--- src/rtl/face_seq_pkg.sv ---
// rtl/face_seq_pkg.sv - shared types and constants for the FACE instruction sequencer
package face_seq_pkg;

    localparam logic [6:0]  SYSOPCODE  = 7'h0B;
    localparam logic [6:0]  SHAOPCODE  = 7'h2B;
    localparam logic [31:0] NOP_WORD   = 32'h0;

    localparam logic [2:0]  FUNC_FENCE = 3'd0;
    localparam logic [2:0]  FUNC_END   = 3'd1;
    localparam logic [2:0]  FUNC_WAIT  = 3'd2;

    typedef enum logic [3:0] {
        S_IDLE,
        S_FETCH,
        S_RDWAIT,
        S_DECODE,
        S_HAZARD,
        S_ISSUE,
        S_FENCE,
        S_DELAY,
        S_ADV,
        S_DONE
    } seq_state_t;

    typedef enum logic [2:0] {
        CLS_NOP,
        CLS_SYS,
        CLS_SHA,
        CLS_SEQ,
        CLS_ILL
    } word_cls_t;

endpackage

--- src/rtl/face_seq_ctrl_if.sv ---
// rtl/face_seq_ctrl_if.sv - program BRAM and FACE instruction bus seen by the sequencer
interface face_seq_ctrl_if #(
    parameter int PC_W = 16
);
    logic [PC_W-1:0] imem_addr;
    logic [31:0]     imem_rdata;
    logic [31:0]     face_instr;
    logic            face_next_instr;
    logic [3:0]      face_bitbusy;

    modport master (
        output imem_addr,
        output face_instr,
        output face_next_instr,
        input  imem_rdata,
        input  face_bitbusy
    );

    modport slave (
        input  imem_addr,
        input  face_instr,
        input  face_next_instr,
        output imem_rdata,
        output face_bitbusy
    );
endinterface

--- src/rtl/face_seq_decode.sv ---
// rtl/face_seq_decode.sv - classifies a fetched program word for the sequencer FSM
module face_seq_decode
    import face_seq_pkg::*;
#(
    parameter logic [6:0] SEQ_OPCODE = 7'h7F
) (
    input  logic [31:0] ir,
    output word_cls_t   cls,
    output logic [2:0]  func
);

    always_comb begin
        func = ir[9:7];
        cls  = CLS_ILL;
        if (ir == NOP_WORD) begin
            cls = CLS_NOP;
        end else if (ir[6:0] == SYSOPCODE) begin
            cls = CLS_SYS;
        end else if (ir[6:0] == SHAOPCODE) begin
            cls = CLS_SHA;
        end else if (ir[6:0] == SEQ_OPCODE &&
                     (ir[9:7] == FUNC_FENCE || ir[9:7] == FUNC_END || ir[9:7] == FUNC_WAIT)) begin
            cls = CLS_SEQ;
        end
    end

endmodule

--- src/rtl/face_seq_ctrl.sv ---
// rtl/face_seq_ctrl.sv - fetches program words and issues them to FACE one at a time
module face_seq_ctrl
    import face_seq_pkg::*;
#(
    parameter int         PC_W          = 16,
    parameter logic [6:0] SEQ_OPCODE    = 7'h7F,
    parameter int         GUARD         = 2,
    parameter bit         ALLOW_OVERLAP = 1'b0
) (
    input  logic             clk,
    input  logic             rst_n,
    input  logic             start,
    input  logic             abort,
    input  logic [PC_W-1:0]  prog_base,
    input  logic [PC_W-1:0]  prog_len,
    face_seq_ctrl_if.master  fbus,
    output logic             busy,
    output logic             done,
    output logic             err,
    output logic [PC_W-1:0]  pc,
    output logic [31:0]      stall_cnt
);

    localparam int              GW     = (GUARD < 1) ? 1 : $clog2(GUARD + 1);
    localparam logic [GW-1:0]   G_LOAD = GW'(GUARD);
    localparam logic [GW-1:0]   G_ONE  = GW'(1);
    localparam logic [PC_W-1:0] PC_ONE = PC_W'(1);

    seq_state_t       state, nxt;
    logic [PC_W-1:0]  base_q, len_q, pc_inc;
    logic [31:0]      ir;
    logic [19:0]      delay_cnt;
    logic [GW-1:0]    guard_sys, guard_sha;
    word_cls_t        cls;
    logic [2:0]       func;
    logic             sys_idle, sha_idle, both_idle, hazard_ok;
    logic             unused_bits;

    face_seq_decode #(.SEQ_OPCODE(SEQ_OPCODE)) u_decode (
        .ir   (ir),
        .cls  (cls),
        .func (func)
    );

    assign unused_bits = fbus.face_bitbusy[3] ^ fbus.face_bitbusy[0];
    assign pc_inc      = pc + PC_ONE;
    assign busy        = (state != S_IDLE);

    // An engine counts as idle only once its guard has covered the busy-rise latency.
    assign sys_idle  = !fbus.face_bitbusy[2] && (guard_sys == '0);
    assign sha_idle  = !fbus.face_bitbusy[1] && (guard_sha == '0);
    assign both_idle = sys_idle && sha_idle;
    assign hazard_ok = ALLOW_OVERLAP ? ((cls == CLS_SYS) ? sys_idle : sha_idle) : both_idle;

    always_ff @(posedge clk or negedge rst_n) begin
        if (!rst_n) state <= S_IDLE;
        else        state <= nxt;
    end

    always_comb begin
        nxt                  = state;
        fbus.imem_addr       = '0;
        fbus.face_instr      = NOP_WORD;
        fbus.face_next_instr = 1'b0;
        done                 = 1'b0;
        case (state)
            S_IDLE:   if (start) nxt = (prog_len == '0) ? S_DONE : S_FETCH;
            S_FETCH: begin
                fbus.imem_addr = base_q + pc;
                nxt            = S_RDWAIT;
            end
            S_RDWAIT: nxt = S_DECODE;
            S_DECODE: begin
                case (cls)
                    CLS_SYS, CLS_SHA: nxt = S_HAZARD;
                    CLS_NOP:          nxt = S_ADV;
                    CLS_SEQ: begin
                        if (func == FUNC_FENCE)      nxt = S_FENCE;
                        else if (func == FUNC_END)   nxt = S_DONE;
                        else if (ir[31:12] == '0)    nxt = S_ADV;
                        else                         nxt = S_DELAY;
                    end
                    default:          nxt = S_IDLE;
                endcase
            end
            S_HAZARD: if (hazard_ok) nxt = S_ISSUE;
            S_ISSUE: begin
                fbus.face_instr      = ir;
                fbus.face_next_instr = 1'b1;
                nxt                  = S_ADV;
            end
            S_FENCE:  if (both_idle) nxt = S_ADV;
            S_DELAY:  if (delay_cnt <= 20'd1) nxt = S_ADV;
            S_ADV:    nxt = (pc_inc == len_q) ? S_DONE : S_FETCH;
            S_DONE: begin
                done = 1'b1;
                nxt  = S_IDLE;
            end
            default:  nxt = S_IDLE;
        endcase
        if (abort) begin
            nxt                  = S_IDLE;
            fbus.face_instr      = NOP_WORD;
            fbus.face_next_instr = 1'b0;
            done                 = 1'b0;
        end
    end

    always_ff @(posedge clk or negedge rst_n) begin
        if (!rst_n) begin
            base_q    <= '0;
            len_q     <= '0;
            pc        <= '0;
            ir        <= NOP_WORD;
            delay_cnt <= '0;
            guard_sys <= '0;
            guard_sha <= '0;
            err       <= 1'b0;
            stall_cnt <= '0;
        end else begin
            if (guard_sys != '0) guard_sys <= guard_sys - G_ONE;
            if (guard_sha != '0) guard_sha <= guard_sha - G_ONE;
            if (state == S_IDLE && start && !abort) begin
                base_q    <= prog_base;
                len_q     <= prog_len;
                pc        <= '0;
                err       <= 1'b0;
                stall_cnt <= '0;
            end
            if (state == S_RDWAIT && !abort) ir <= fbus.imem_rdata;
            if (state == S_DECODE && !abort) begin
                delay_cnt <= ir[31:12];
                if (cls == CLS_ILL) err <= 1'b1;
            end
            if (state == S_DELAY && delay_cnt != '0) delay_cnt <= delay_cnt - 20'd1;
            if (state == S_HAZARD && stall_cnt != '1) stall_cnt <= stall_cnt + 32'd1;
            if (state == S_ISSUE && !abort) begin
                if (cls == CLS_SYS) guard_sys <= G_LOAD;
                else                guard_sha <= G_LOAD;
            end
            if (state == S_ADV && !abort) pc <= pc_inc;
        end
    end

endmodule

--- src/flat_wrapper.sv ---
// flat-port wrapper written by rule: the top's interface ports become plain ports
module face_seq_ctrl_flat import face_seq_pkg::*;
#(
    parameter int         PC_W          = 16,
    parameter logic [6:0] SEQ_OPCODE    = 7'h7F,
    parameter int         GUARD         = 2,
    parameter bit         ALLOW_OVERLAP = 1'b0
)
  (clk, rst_n, start, abort, prog_base, prog_len, busy, done, err, pc, stall_cnt, fbus_imem_addr, fbus_face_instr, fbus_face_next_instr, fbus_imem_rdata, fbus_face_bitbusy);
  face_seq_ctrl_if #(.PC_W(PC_W)) fbus_i ();
  input  logic clk;
  input  logic rst_n;
  input  logic start;
  input  logic abort;
  input  logic [PC_W-1:0] prog_base;
  input  logic [PC_W-1:0] prog_len;
  output logic busy;
  output logic done;
  output logic err;
  output logic [PC_W-1:0] pc;
  output logic [31:0] stall_cnt;
  output wire logic [$bits(fbus_i.imem_addr)-1:0] fbus_imem_addr;
  output wire logic [$bits(fbus_i.face_instr)-1:0] fbus_face_instr;
  output wire logic [$bits(fbus_i.face_next_instr)-1:0] fbus_face_next_instr;
  input wire logic [$bits(fbus_i.imem_rdata)-1:0] fbus_imem_rdata;
  input wire logic [$bits(fbus_i.face_bitbusy)-1:0] fbus_face_bitbusy;
  assign fbus_imem_addr = fbus_i.imem_addr;
  assign fbus_face_instr = fbus_i.face_instr;
  assign fbus_face_next_instr = fbus_i.face_next_instr;
  assign fbus_i.imem_rdata = fbus_imem_rdata;
  assign fbus_i.face_bitbusy = fbus_face_bitbusy;
  face_seq_ctrl #(.PC_W(PC_W), .SEQ_OPCODE(SEQ_OPCODE), .GUARD(GUARD), .ALLOW_OVERLAP(ALLOW_OVERLAP)) u_core (.clk(clk), .rst_n(rst_n), .start(start), .abort(abort), .prog_base(prog_base), .prog_len(prog_len), .fbus(fbus_i), .busy(busy), .done(done), .err(err), .pc(pc), .stall_cnt(stall_cnt));
endmodule
--- config.mk ---
export PLATFORM = asap7
export DESIGN_NAME = face_seq_ctrl_flat
export DESIGN_NICKNAME = d
export VERILOG_FILES = /design/src/rtl/face_seq_pkg.sv /design/src/rtl/face_seq_ctrl_if.sv /design/src/rtl/face_seq_decode.sv /design/src/rtl/face_seq_ctrl.sv /design/src/flat_wrapper.sv
export SDC_FILE = /design/constraint.sdc
export NUM_CORES = 1
export LEC_CHECK = 0
export ABC_AREA = 1
export BUFFER_PORTS_ARGS = -buffer_cell BUFx2_ASAP7_75t_R
export CORE_MARGIN = 1
export CORE_UTILIZATION = 33
export CORNER = BC
export CTS_CLUSTER_DIAMETER = 25
export DETAILED_ROUTE_END_ITERATION = 8
export GPL_TIMING_DRIVEN = 1
export MAX_ROUTING_LAYER = M5
export PLACE_DENSITY = 0.54
export RECOVER_POWER = 25
export SYNTH_ARGS = -nofsm -noshare
export SYNTH_HDL_FRONTEND = slang
export SYNTH_SLANG_ARGS = --single-unit
--- constraint.sdc ---
# times in ps, capacitances in fF
create_clock -name clk -period 243 [get_ports clk]
set_input_delay 36.45 -clock clk [delete_from_list [all_inputs] [get_ports clk]]
set_output_delay 36.45 -clock clk [all_outputs]
set_load 3 [all_outputs]
## After elaboration in Yosys (flattened, before gate mapping)

Index checks and enable logic that the tools add are counted.

- Flip-flop bits (word level): 141
- Input port bits: 72
- Memories kept: 0
- Logic and storage cells: 113
- Memory bits (writable): 0
- ROM bits: 0
- Latch bits: 0

- Add/subtract/negate cells: 6
- Shift-type cells: 0
- Bitwise gates (word level): 0
- Mux-type cells: 38
- Divide/modulo/power cells: 0
- Eq/ne operators: 24
- $lt $le $gt $ge: 1
- Reductions and logical operators: 34
- $mul: 0

Operators with widths:

| cell | number |
|---|---|
| $mux W32 | 4 |
| $mux W16 | 3 |
| $mux W20 | 2 |
| $mux W4 | 10 |
| $pmux W4 S9 | 1 |
| $add A32 B1 Y32 const B | 1 |
| $logic_not A32 Y1 | 1 |
| $ne A32 B32 Y1 const B | 1 |
| $le A20 B1 Y1 const B | 1 |
| $logic_not A20 Y1 | 1 |
| $reduce_bool A20 Y1 | 1 |
| $sub A20 B1 Y20 const B | 1 |
| $add A16 B1 Y16 const B | 1 |
| $add A16 B16 Y16 | 1 |
| $eq A16 B16 Y1 | 1 |
| $eq A4 B3 Y1 const B | 4 |
| $logic_not A16 Y1 | 1 |
| $logic_and A1 B1 Y1 | 12 |
| $mux W2 | 6 |
| $mux W3 | 4 |
| $pmux W4 S3 | 1 |
| $reduce_bool A2 Y1 | 5 |
| $eq A3 B2 Y1 const B | 3 |
| $ne A3 B2 Y1 const B | 3 |
| 19 further kinds | 34 |

## Depth between registers and ports, before layout

- Depth after elaboration: 13
- Depth in mapped cells: 12

## Hierarchy

A second synthesis with hierarchy kept.

- Cells, all modules: 1,097
- Area total of the unflattened synthesis: 142.053 um^2

By module, submodules not included:

| module | instances | seq. area each (um^2) | area each (um^2) | cells each |
|---|---|---|---|---|
| face_seq_ctrl | 1 | 53.450 | 136.935 | 1,045 |
| face_seq_decode | 1 | 0.000 | 5.118 | 52 |

## Worst setup path after synthesis

Ideal clock, no wire load.

- Kind: flip-flop to output port
- From: register u_core.pc[1]
- To: output port fbus_imem_addr[14]
- Buffers on the path: 0
- Setup slack: -23.9 ps
- Stages on the path, launching flop included: 10
- Required time: 206.6 ps
- Data arrival time: 230.4 ps
- Path through: DFFASRHQNx1 > INVx1 > FAx1 > INVx1 > AND3x1 > OAI21x1 > AOI21x1 > OAI21x1 > AO21x1 > AOI21x1

- Longest elaborated chain between the ends: 2

Ends and longest elaborated chain:

| item | RTL line | RTL |
|---|---|---|
| start, declared | face_seq_ctrl.sv:20 | `output logic [PC_W-1:0] pc,` |
| start signal, assigned | face_seq_ctrl.sv:141 | `if (state == S_ADV && !abort) pc <= pc_inc;` |
| $add A16 B16 Y16 | face_seq_ctrl.sv:69 | `fbus.imem_addr = base_q + pc;` |
| $mux W16 | face_seq_ctrl.sv:66 | `case (state)` |
| end, declared | flat_wrapper.sv:22 | `output wire logic [$bits(fbus_i.imem_addr)-1:0] fbus_imem_addr;` |

Every way passes these cells.

## Worst setup path in the final report

- From: register u_core.pc[3]
- To: output port fbus_imem_addr[15]

Same word-level chain as after synthesis.

==> flow_summary.toml <==
[power_and_ir_drop]
pwr_density_cell_mw_per_mm2 = 29000
p_clk_share_pct = 16.5
p_seq_share_pct = 27.2
p_switching_w = 0.00226
sw_frac_of_total_pct = 39.8
ir_drop_mv = 9.17
internal_power_w = 0.00342
p_comb_share_pct = 56.3
p_leak_nw = 123

[setup_path]
startpoint_type = "flip-flop"
setup.worst_path.start = "u_core.pc[3]"
slowest_stage = "DFFASRHQNx1"
worstReg2RegStart = "u_core.stall_cnt[25]"
cp_cell_sequence = "AND2x2 > NOR2x2 > NAND2x1 > INVx1 > AND2x2 > NAND2x2 > AOI21x1 > OAI21x1 > AOI21x1 > NOR2x1 > AND2x2 > NOR2x2 > BUFx6f"
slowest_delay_ps = 46
cp-end-kind = "output pin"
crit_path_end = "fbus_imem_addr[15]"
r2r_cells = 11
setup.worst_path.class = "reg -> out"
cp.arrival_ps = 276
cp.required_ps = 207
crit_path_max_fanout = 4
cp_common_cell = "AND2x2"
crit_buf_inv = 2
reg2reg_slack_ps = -8
critPathTopFamily = "simple AND/OR/NAND/NOR gates"
crit_cells = 13
timing.rr.end = "u_core.stall_cnt[15]"

[floorplan]
die_w_um = 22.7
die_h_um = 22.7
io_pins = 172
core_um2 = 422
die_area_um2 = 513
start_util_pct = 33.3
rows = 76

[detailed_routing]
dr_wl_m4_um = 262
vias = 11200
wl_per_cell_um = 1.92
drt_wl_total_um = 3430
final_antenna_net_count = 0
drc = 0
wl_m2_um = 1400
firstDrtPassIters = 3
drt_iter0_markers = 231
post_drt_via_cell_ratio = 6.23
wl_m3_um = 1660

[yosys]
synth_area_um2 = 141
ys_ff_latch = 141
synthCells = 1072
ys_types = 42
yosys_warnings = 1
synth_async_sr_flop_share_pct = 100
ys.flop_type = "DFFASRHQNx1"
ys_seq_area_share_pct = 38.0
avgSynthCellArea_um2 = 0.131

[clocking]
clkSlewWorstSetupHoldPaths_ps = 12
cts_tree = "done"
cts_buffers = 17
cts.sinks = 141
cts_root_buf = "BUFx4"
insertion_delay_ps = 65
cts_buffer_depth = 2
h-tree-depth = 4

[job]
drv_cap = 0

[sta]
setup_slack_ps = -69.8
rsz0062_at_grt = "yes"
slew_headroom_pct = 58.5
clock_skew_ps = 4.35
setup_violations = 60
fin_tns_setup_ps = -1402
drv_slew = 0
fmax_mhz = 3200
hold_viol_final = 0
post-route-period-util_pct = 129
post-route-min-period_ps = 313
worst_slew_pin_slew_ps = 133

[final_layout]
antenna_cells = 0
final_common_cell = "BUFx2"
syn_to_final_growth_pct = 39.0
final_cell_mix = "BUFx2 (221), INVx1 (148), BUFx3 (145)"
layout-drive-gt1-share_pct = 43.0
final_core_util_pct = 46.3
nNetsFinal = 1697

[global_route]
grt_max_degree = 41
grtUsageTotal_pct = 10.5
grt_pass1_vias = 10600
grt_overflow_total = 0
grt_pass1_wl_um = 5310

[run_status]
outcome = "finished, violations left"
violations = "setup timing"

[worst_hold_path]
hp-class = "in -> reg"

[placed_design]
io_buffers = 169
dp_hpwl_um = 2570
gp_congestion = 0.649
-- how the worst min path moves through the flow --
stage,startpoint,endpoint,cells after the start
after global routing,fbus_imem_rdata[25],u_core.ir[25],4
after floorplan,rst_n,u_core.base_q[0],0
after global placement,u_core.delay_cnt[15],u_core.delay_cnt[15],1
final,prog_len[6],u_core.len_q[6],4
after detailed placement,u_core.delay_cnt[15],u_core.delay_cnt[15],1
after CTS,fbus_imem_rdata[24],u_core.ir[24],4
-- power groups by stage --
stage	Sequential (W)	Combinational [W]	Clock, W
6_report	0.00154	0.00320	0.000938
5_1_grt	0.00157	0.00334	0.000984
4_1_cts	0.00155	0.00304	0.000953
3_5_place_dp	0.00156	0.00282	0
3_3_place_gp	0.00156	0.00281	0
2_1_floorplan	0.00160	0.00210	0
-- cell type report --
| class | count | area [um2] |
|---|---|---|
| fillers | 2261 | 227 |
| multi-input cells | 730 | 79.7 |
| flip-flops and latches | 141 | 53.5 |
| repair buffers | 438 | 39.5 |
| inverters | 155 | 6.97 |
| tie cells | 141 | 6.17 |
| clock buffers | 22 | 4.53 |
| well taps | 152 | 4.43 |
| clock inverters | 10 | 0.889 |
-- synth_stat cells, drive strengths merged, types with 3 or more instances --
| cell | n | share of area [%] |
|---|---|---|
| NOR2 | 97 | 6.2 |
| XNOR2 | 6 | 0.68 |
| NAND2 | 126 | 7.9 |
| OA21 | 55 | 4.0 |
| BUF | 45 | 2.7 |
| NOR3 | 8 | 1.0 |
| DFFASRHQN | 141 | 38 |
| XOR2 | 55 | 6.3 |
| AO22 | 10 | 0.93 |
| NAND3 | 12 | 1.6 |
| AOI21 | 40 | 3.3 |
| INV | 155 | 4.8 |
| AO21 | 61 | 3.8 |
| OAI21 | 61 | 5.1 |
| OA22 | 4 | 0.41 |
| AO221 | 5 | 0.52 |
| AO32 | 9 | 0.75 |
| AND3 | 66 | 4.1 |
| AND4 | 12 | 0.87 |
| OAI22 | 3 | 0.31 |
| AND2 | 74 | 4.6 |
| OR4 | 9 | 0.65 |
-- state kept, by name, summed over array words and instances, names as in the netlist --
register	count
u_core.delay_cnt	20
u_core.len_q	16
u_core.stall_cnt	32
u_core.guard_sys	2
u_core.ir	32
u_core.base_q	16
u_core.pc	16
u_core.err	1
u_core.guard_sha	2
u_core.state	4
-- per-layer routing --
metal | up-vias | share of wire (%) | GRT usage [%]
M1 | 4434 | - | -
M2 | 6151 | 41 | 18.4
M3 | 455 | 48 | 16.2
M4 | 112 | 7.6 | 2.62
M5 | 0 | 3.1 | 2.33
M6 | 0 | 0 | -
M7 | - | 0 | -
-- worst min-delay path, delay by kind of cell --
family	cells	cell delay [ps]
buffers and inverters	2	21
and+or+nand+nor	1	9
AOI/OAI and AO/OA	1	13
-- through the flow --
stage          hold slack [ps]  worst slack, ps  instances  cell area (um2)  power [W]
2_1_floorplan             19.5            -13.7       1212              147    0.00370
3_3_place_gp              37.3            -8.78       1613              172    0.00437
3_5_place_dp              37.6            -10.3       1613              172    0.00438
4_1_cts                   1.45            -75.3       1765              192    0.00555
5_1_grt                  0.787            -84.7       1789              196    0.00590
6_report                  5.04            -69.8       1789              196    0.00568
-- kinds of logic after synthesis --
logic type      after synthesis  synth area share, %
compound gates              254                 19.7
xor+xnor                     61                 6.95
fa+ha+maj                     3                0.331
buf+inv                     200                 7.54
flops                       141                 38.0
other cells                   1               0.0311
simple gates                412                 27.5
-- timing repair --
| item | CTS | global route |
|---|---|---|
| cloned | 3 | 6 |
| pin swaps | 30 | 41 |
| setup endpoints to repair | 51 | 95 |
| resized for setup | 146 | 51 |
| setup buffers | 21 | 25 |
| endpoints found under the hold margin | 91 | 0 |
| hold buffers | 98 | 0 |
Power figures use the tool's default switching activity.
